===== src/rtl/riscv_pkg.sv =====
// Shared definitions for the RISC-V core: datapath width, register
// addressing and the write-back source select encoding.
package riscv_pkg;

  localparam int XLEN       = 32;
  localparam int REG_ADDR_W = 5;

  localparam logic [REG_ADDR_W-1:0] ZERO_REG = 5'd0;

  typedef enum logic {
    WB_SEL_ALU  = 1'b0,
    WB_SEL_LOAD = 1'b1
  } wb_sel_e;

endpackage


===== src/rtl/regfile_2r1w.sv =====
// Raw register storage: one synchronous write port, two combinational
// read ports, asynchronous active-low clear. No x0 handling here; the
// write-back stage owns the architectural rules.
module regfile_2r1w
  import riscv_pkg::*;
#(
  parameter int XLEN     = riscv_pkg::XLEN,
  parameter int NUM_REGS = 32
) (
  input  logic                  clk,
  input  logic                  rst_n,
  input  logic                  we,
  input  logic [REG_ADDR_W-1:0] waddr,
  input  logic [XLEN-1:0]       wdata,
  input  logic [REG_ADDR_W-1:0] raddr1,
  input  logic [REG_ADDR_W-1:0] raddr2,
  output logic [XLEN-1:0]       rdata1,
  output logic [XLEN-1:0]       rdata2
);

  logic [XLEN-1:0] regs_q [NUM_REGS];
  logic [XLEN-1:0] regs_d [NUM_REGS];

  // Next array contents: only the addressed entry changes on a write.
  always_comb begin
    regs_d = regs_q;
    if (we && (int'(waddr) < NUM_REGS)) begin
      regs_d[waddr] = wdata;
    end
  end

  // Storage update with asynchronous clear of every entry.
  always_ff @(posedge clk or negedge rst_n) begin
    if (!rst_n) begin
      for (int i = 0; i < NUM_REGS; i++) begin
        regs_q[i] <= '0;
      end
    end else begin
      regs_q <= regs_d;
    end
  end

  // Raw combinational reads; out-of-range addresses read as zero.
  always_comb begin
    rdata1 = '0;
    rdata2 = '0;
    if (int'(raddr1) < NUM_REGS) rdata1 = regs_q[raddr1];
    if (int'(raddr2) < NUM_REGS) rdata2 = regs_q[raddr2];
  end

endmodule


===== src/rtl/wb_regfile_stage.sv =====
// Write-back stage: selects the result, commits it to the register file,
// serves the decode read ports with same-cycle bypass, and tracks the
// retired-instruction count and the last retired PC.
module wb_regfile_stage
  import riscv_pkg::*;
#(
  parameter int XLEN      = riscv_pkg::XLEN,
  parameter int NUM_REGS  = 32,
  parameter int CNT_WIDTH = 64
) (
  input  logic                 Clk,
  input  logic                 Reset_n,
  input  logic [XLEN-1:0]      Alu_Out_WB,
  input  logic [XLEN-1:0]      Loaded_Data_WB,
  input  logic [XLEN-1:0]      PC_WB,
  input  logic                 Write_Back_Control_WB,
  input  logic [4:0]           rd_WB,
  input  logic                 Write_Enable_WB,
  input  logic                 Valid_WB,
  input  logic [4:0]           rs1_ID,
  input  logic [4:0]           rs2_ID,
  output logic [XLEN-1:0]      Rs1_Data_ID,
  output logic [XLEN-1:0]      Rs2_Data_ID,
  output logic [XLEN-1:0]      Wb_Data,
  output logic                 Wb_Commit,
  output logic [CNT_WIDTH-1:0] Instret,
  output logic [XLEN-1:0]      Last_Retired_PC
);

  logic [XLEN-1:0]      rf_rdata1;
  logic [XLEN-1:0]      rf_rdata2;
  logic [CNT_WIDTH-1:0] instret_q, instret_d;
  logic [XLEN-1:0]      last_pc_q, last_pc_d;

  // Write-back source select and commit qualification (x0 never commits).
  always_comb begin
    Wb_Data   = (wb_sel_e'(Write_Back_Control_WB) == WB_SEL_LOAD) ? Loaded_Data_WB : Alu_Out_WB;
    Wb_Commit = Valid_WB & Write_Enable_WB & (rd_WB != ZERO_REG);
  end

  regfile_2r1w #(
    .XLEN     (XLEN),
    .NUM_REGS (NUM_REGS)
  ) u_regfile (
    .clk    (Clk),
    .rst_n  (Reset_n),
    .we     (Wb_Commit),
    .waddr  (rd_WB),
    .wdata  (Wb_Data),
    .raddr1 (rs1_ID),
    .raddr2 (rs2_ID),
    .rdata1 (rf_rdata1),
    .rdata2 (rf_rdata2)
  );

  // Read ports: x0 reads zero, then a committing write bypasses the array.
  always_comb begin
    if (rs1_ID == ZERO_REG)                 Rs1_Data_ID = '0;
    else if (Wb_Commit && (rs1_ID == rd_WB)) Rs1_Data_ID = Wb_Data;
    else                                    Rs1_Data_ID = rf_rdata1;

    if (rs2_ID == ZERO_REG)                 Rs2_Data_ID = '0;
    else if (Wb_Commit && (rs2_ID == rd_WB)) Rs2_Data_ID = Wb_Data;
    else                                    Rs2_Data_ID = rf_rdata2;
  end

  // Retirement bookkeeping: every valid slot retires, including x0 writes.
  always_comb begin
    instret_d = instret_q;
    last_pc_d = last_pc_q;
    if (Valid_WB) begin
      instret_d = instret_q + {{(CNT_WIDTH-1){1'b0}}, 1'b1};
      last_pc_d = PC_WB;
    end
  end

  // Retirement state registers with asynchronous clear.
  always_ff @(posedge Clk or negedge Reset_n) begin
    if (!Reset_n) begin
      instret_q <= '0;
      last_pc_q <= '0;
    end else begin
      instret_q <= instret_d;
      last_pc_q <= last_pc_d;
    end
  end

  assign Instret         = instret_q;
  assign Last_Retired_PC = last_pc_q;

endmodule

===== config.mk =====
export PLATFORM = asap7
export DESIGN_NAME = wb_regfile_stage
export DESIGN_NICKNAME = d
export VERILOG_FILES = /design/src/rtl/riscv_pkg.sv /design/src/rtl/regfile_2r1w.sv /design/src/rtl/wb_regfile_stage.sv
export SDC_FILE = /design/constraint.sdc
export NUM_CORES = 2
export LEC_CHECK = 0
export ABC_AREA = 1
export BUFFER_PORTS_ARGS = -buffer_cell BUFx2_ASAP7_75t_R
export CORE_ASPECT_RATIO = 0.7
export CORE_MARGIN = 2
export CORE_UTILIZATION = 25
export CORNER = BC
export DETAILED_ROUTE_END_ITERATION = 8
export GPL_TIMING_DRIVEN = 0
export PLACE_DENSITY = 0.44
export SLEW_MARGIN = 40
export SYNTH_ARGS = -nofsm -noshare
export SYNTH_HDL_FRONTEND = slang
export SYNTH_SLANG_ARGS = --single-unit

===== constraint.sdc =====
# times in ps, capacitances in fF
create_clock -name Clk -period 660 [get_ports Clk]
set_clock_uncertainty 15 [all_clocks]
set_input_delay 33 -clock Clk [delete_from_list [all_inputs] [get_ports Clk]]
set_output_delay 33 -clock Clk [all_outputs]
set_load 2 [all_outputs]

### After elaboration in Yosys (flattened, before gate mapping)

Index checks and enable logic that the tools add are counted.
W data, S select, Z words.

| storage, ports and cells | value |
|---|---|
| flip-flop bits (word level) | 1,120 |
| input port bits | 116 |
| output and inout port bits | 193 |
| word-level logic and storage cells | 66 |

| cells by class | value |
|---|---|
| add/sub/neg operators | 1 |
| magnitude comparators | 4 |
| equality and inequality tests | 2 |
| multiplexer cells | 14 |
| bitwise logic cells | 5 |
| reductions and logical operators | 6 |

Operator list:

| cell | number |
|---|---|
| $bwmux W1024 | 1 |
| $bmux W32 S5 | 2 |
| $mux W32 | 10 |
| $demux W32 S5 | 1 |
| $add A64 B1 Y64 const B | 1 |
| $ge A6 B6 Y1 const B | 3 |
| $not A5 Y6 | 3 |
| $eq A5 B5 Y1 | 2 |
| $logic_not A5 Y1 | 2 |
| $lt A6 B1 Y1 const B | 1 |
| $reduce_bool A5 Y1 | 1 |
| $logic_and A1 B1 Y1 | 3 |
| $and A1 B1 Y1 | 2 |

### Logic depth before layout (Yosys ltp)

| depth | value |
|---|---|
| word-level depth | 6 |
| gate-level depth with buffers | 11 |

### Cells and area by module

Synthesis repeated with hierarchy kept, for this count alone.

| second synthesis, totals | value |
|---|---|
| cell total of the unflattened synthesis | 9,976 |
| area total of the unflattened synthesis | 1,211.496 um^2 |

By module, submodules not included:

| module | times used | cells an instance | area an instance (um^2) | sequential area each (um^2) |
|---|---|---|---|---|
| regfile_2r1w | 1 | 8,941 | 1,090.628 | 388.178 |
| wb_regfile_stage | 1 | 1,035 | 120.868 | 36.392 |

### Worst setup path after synthesis

OpenSTA, ideal clock, no wires.

| path | value |
|---|---|
| path type | input -> output |
| start | input rs2_ID[0] |
| end | output Rs2_Data_ID[26] |
| arrival | 194.0 ps |
| data required time | 612.0 ps |
| setup slack | 418.0 ps |
| stages | 10 |
| buffers on the path | 4 |
| path through | BUFx2 -> INVx1 -> BUFx2 -> BUFx2 -> BUFx2 -> AOI21x1 -> OAI21x1 -> NAND2x1 -> NOR3x1 -> OAI21x1 |

| between the ends | value |
|---|---|
| cells in the longest elaborated chain, start to end | 6 |
| elaborated cells on any way between the ends | 9 |
| classes of those cells | eq/ne (1); mux (5); bitwise (1); reduce/logical (2) |

Ends and longest elaborated chain:

| element | RTL line | RTL |
|---|---|---|
| from (decl) | wb_regfile_stage.sv:21 | `input logic [4:0] rs2_ID,` |
| $not A5 Y6 (implied by the code) | regfile_2r1w.sv:48 | `if (int'(raddr2) < NUM_REGS) rdata2 = regs_q[raddr2];` |
| $bmux W32 S5 | regfile_2r1w.sv:48 |  |
| $mux W32 (implied by the code) (2 in series) | regfile_2r1w.sv:48 |  |
| $mux W32 | wb_regfile_stage.sv:63 | `else if (Wb_Commit && (rs2_ID == rd_WB)) Rs2_Data_ID = Wb_Data;` |
| $mux W32 (*) | wb_regfile_stage.sv:62 | `if (rs2_ID == ZERO_REG) Rs2_Data_ID = '0;` |
| to (decl) | wb_regfile_stage.sv:23 | `output logic [XLEN-1:0] Rs2_Data_ID,` |

Mark *: on every way between the ends. The rest lies on a longest branch, timed or not. The select of a mux whose other input is x is not followed.

==> Flow_metrics.wiki <==
{| class="wikitable"
! Metric !! Value
|-
| Core box area || between 4000 and 5000 µm²
|-
| Max stage delay cell, worst path || BUFx16f_ASAP7_75t_R
|-
| Warning count from the yosys run || 1
|-
| Largest buffer count on any clock path || 3
|-
| Status || complete, no violations
|-
| Cell count after synthesis || a little over 8000
|-
| Final hold vios || 0
|-
| Time the worst path needs with I/O delays and setup || roughly 500 ps
|-
| Headroom to the max-slew limit || about a fifth
|-
| Final cell utilization of the core || just under 30%
|-
| Top Ports || 309
|-
| Achievable Freq || just over 2000 MHz
|-
| Crit share post-route || 75.33%
|-
| Initial Util || ~25%
|-
| Capture endpoint of the worst hold path || u_regfile.regs_q[521]
|-
| # DRC || 0
|-
| Capture point of the worst reg-to-reg path || Instret[47]
|-
| Most common library cells after synthesis || NAND2x1_ASAP7_75t_R (1204), DFFASRHQNx1_ASAP7_75t_R (1088), NOR2x1_ASAP7_75t_R (1034), OAI21x1_ASAP7_75t_R (880), OA21x2_ASAP7_75t_R (873)
|-
| Proportion of register bits with asynchronous set or reset after synthesis || 100.0%
|-
| Total vias in the final route || around 110k
|-
| Leak Pwr || approximately 650 nW
|-
| Cts repair resizes || 0
|-
| Min-delay src || Loaded_Data_WB[9]
|-
| Critical path peak fanout || 64
|-
| Data arrival time of the worst path || just under 600 ps
|-
| Kind of cell adding the most delay to the critical path || buffers and inverters
|-
| Hold/Removal Path Class || input pin to flip-flop
|-
| Power Dens Cells || 6476 nW/µm²
|-
| Global-route wire length before repair || approximately 83000 µm
|-
| Fraction of final layout cells with drive strength greater than 1 || 27.86%
|-
| TritonCTS Buffers || 61
|-
| Wire length on M4 || between 15000 and 20000 µm
|-
| Ant diodes || 0
|-
| CTS tree || built
|-
| Setup repair after global routing missed its margin || false
|-
| Worst-skew pair later-pin latency || 93 ps
|-
| Peak per-stage delay on the critical path || around 37 ps
|-
| Last weighted congestion value of the routability-driven placer || 0.7642
|-
| Cell type contributing the most total cell area after synthesis || DFFASRHQNx1_ASAP7_75t_R
|-
| Minimum setup slack among reg-to-reg paths || between 300 and 400 ps
|-
| Hold path cells || 8
|-
| Launching element of the worst setup path || Reset_n
|-
| Number of sinks on the clock net || around 1100
|-
| M3 Wirelength || roughly 27000 µm
|-
| Top-count cell post-synth || NAND2x1_ASAP7_75t_R
|-
| Per-cell via count in the routed design || roughly 10
|-
| Routed wire length || 68850 µm
|-
| CP endpoint kind || asynchronous set/reset pin
|-
| CP Class || input pin to asynchronous set/reset pin
|-
| Buffer type at the clock tree root || BUFx16f_ASAP7_75t_R
|-
| TritonRoute pass-1 iters || 6
|-
| Crit path cell chain || BUFx2, BUFx2, BUFx2, BUFx8, BUFx2, BUFx2, BUFx2, BUFx16f, BUFx3, BUFx16f, BUFx16f, BUFx16f, BUFx16f, BUFx16f, BUFx16f
|-
| Fraction of post-synthesis cell area in the top cell type by area || approximately 38%
|-
| Most used flip-flop cell after synthesis || DFFASRHQNx1_ASAP7_75t_R
|-
| Global route total overflow || 0
|-
| IO Port Bufs || between 200 and 300
|-
| Count of maximum capacitance violations || 0
|-
| Clock H-tree levels || 2
|-
| Worst VDD drop || ~4.3 mV
|-
| Proportion of synthesized chip area in sequential cells || between 30% and 40%
|-
| CP startpoint kind || input pin
|-
| CTS clock-pin slew for the worst setup and hold paths || roughly 17 ps
|-
| Number of setup violations in the final report || 0
|-
| Die boundary width || 82.89 µm
|-
| Worst reg-to-reg path cell count || 9
|-
| Number of fill cells in the layout || approximately 20000
|-
| Final-stage net count || roughly 10000
|-
| Critical path buffers and inverters || 15
|-
| Synthesized flop and latch total || between 1000 and 1500
|-
| Signed area change from the synthesized netlist to the final layout || 15.57%
|-
| Placement row count || ~200
|-
| Iteration-0 DRC count of the detailed router || roughly 2600
|-
| Chip Height || 59.22 µm
|-
| Launch point of the worst reg-to-reg path || Instret[3]
|-
| Pin count of the biggest net entering global routing || a little over 70
|-
| Post-CTS setup buffer count || 0
|-
| Total Power Consumption || a little over 0.008 W
|-
| Via count of the first global-routing pass || about 80000
|-
| Slew @ Worst Pin || around 250 ps
|-
| Area of the mapped netlist || approximately 1100 µm²
|-
| Count of distinct cell types in the synthesized netlist || 39
|-
| Remaining antenna violation count after routing || 0
|-
| Required arrival time at the worst endpoint || 753 ps
|-
| Biggest area contributors in the synthesized netlist || DFFASRHQNx1_ASAP7_75t_R (38%), NAND2x1_ASAP7_75t_R (9.7%), OAI21x1_ASAP7_75t_R (9.4%), NOR2x1_ASAP7_75t_R (8.3%), OA21x2_ASAP7_75t_R (8.2%)
|-
| Synthesized area per cell || ~0.13 µm²
|-
| Die ar. || approximately 5000 µm²
|-
| Cell with the most instances on the worst path || BUFx16f_ASAP7_75t_R
|-
| WL per Instance || about 6.3 µm
|-
| M2 wire length || about 23000 µm
|-
| Number of pins exceeding their max-slew limit in the final report || 0
|-
| Half-perimeter wire length after detailed placement || around 52000 µm
|-
| GRT Overall Usage || approximately 16%
|}
-- how the worst max path moves through the flow --
stage                             to  slack, ps  depth (start not counted)
2_1_floorplan        Rs2_Data_ID[26]        418                         10
3_3_place_gp   u_regfile.regs_q[860]      -1364                          1
3_5_place_dp         Rs2_Data_ID[10]        237                         10
4_1_cts              Rs2_Data_ID[10]        236                         10
5_1_grt        u_regfile.regs_q[819]        180                         15
6_report       u_regfile.regs_q[819]        163                         15
-- stage by stage --
step	setup WS, ps	cells	hold WS (ps)	area, µm²	setup TNS [ps]
global placement	-1364	10280	32.09	1179	-1126060
floorplan	418.0	9267	1.097	1137	0
finish	162.8	10940	18.79	1259	0
CTS	236.4	10940	0.3543	1258	0
global route	179.7	10940	11.07	1259	0
detailed placement	236.6	10300	32.12	1185	0
-- state kept, by name, summed over array words and instances, names as in the netlist --
register and flops:
u_regfile.regs_q 992, Last_Retired_PC 32, Instret 64
-- logic make-up (layout without fill, tap and decap cells) --
group,after synthesis,in the layout,share of synthesized area (%)
AOI/OAI and AO/OA,3186,3186,32.05
buffers and inverters,1209,2166,7.038
DFF,1088,1088,37.87
xor gates and xnor gates,68,68,1.001
other,1,1088,0.004016
and+or+nand+nor,2628,2628,22.04
-- layer usage --
| metal | GRT usage, % | vias up | part of all wire [%] |
|---|---|---|---|
| M4 | 15.48 | 1773 | 22 |
| M1 | - | 29900 | - |
| M6 | 0.1808 | 6 | 0.33 |
| M5 | 4.089 | 182 | 4.4 |
| M7 | 0 | - | 0.019 |
| M3 | 26.84 | 12850 | 40 |
| M2 | 33.23 | 61580 | 33 |
-- layout make-up --
type | instances | area [µm²] | area share, %
buffer | 722 | 55.07 | 4.375
clock buffer | 87 | 30.60 | 2.431
clock inverter | 29 | 3.966 | 0.3151
inverter | 487 | 21.58 | 1.714
multi-input combinational | 5882 | 600.0 | 47.67
sequential | 1088 | 412.4 | 32.77
tap | 713 | 20.79 | 1.652
tie | 1088 | 47.59 | 3.781
timing repair buffer | 841 | 66.63 | 5.294
-- placed cells by master (no fill, tap or decap), drive strengths merged, types with 5 or more instances in the layout --
| cell | Yosys | routed |
|---|---|---|
| NAND3 | 61 | 61 |
| BUF | 722 | 1650 |
| NOR3 | 39 | 39 |
| OR2 | 7 | 7 |
| OAI22 | 48 | 48 |
| TIEHI | 1 | 1088 |
| INV | 487 | 511 |
| OA21 | 873 | 873 |
| AND3 | 74 | 74 |
| XNOR2 | 7 | 7 |
| XOR2 | 61 | 61 |
| AO21 | 733 | 733 |
| AO22 | 8 | 8 |
| AND4 | 8 | 8 |
| CKINVDC | 0 | 5 |
| AOI21 | 462 | 462 |
| NOR2 | 1038 | 1038 |
| AOI22 | 18 | 18 |
| NAND2 | 1245 | 1245 |
| OAI21 | 880 | 880 |
| AOI211 | 155 | 155 |
| AND2 | 154 | 154 |
| DFFASRHQN | 1088 | 1088 |
-- tightest hold or removal path: cells and delay by family --
kind	cells	cell delay [ps]
buffers and inverters	4	55
AO/OA/AOI/OAI	2	26
AND/OR/NAND/NOR	2	17
-- power breakdown --
part	leakage (nW)	switching, W	internal [W]
logic	483	0.00156	0.00102
clock network	33.7	0.00108	0.00143
registers	131	0.000477	0.00259
-- timing repair --
action,CTS,global route
hold endpoints to repair,599,0
hold buffers,523,0
endpoints found under the setup margin,0,0
Note: power is estimated with default switching activity, not from simulation.
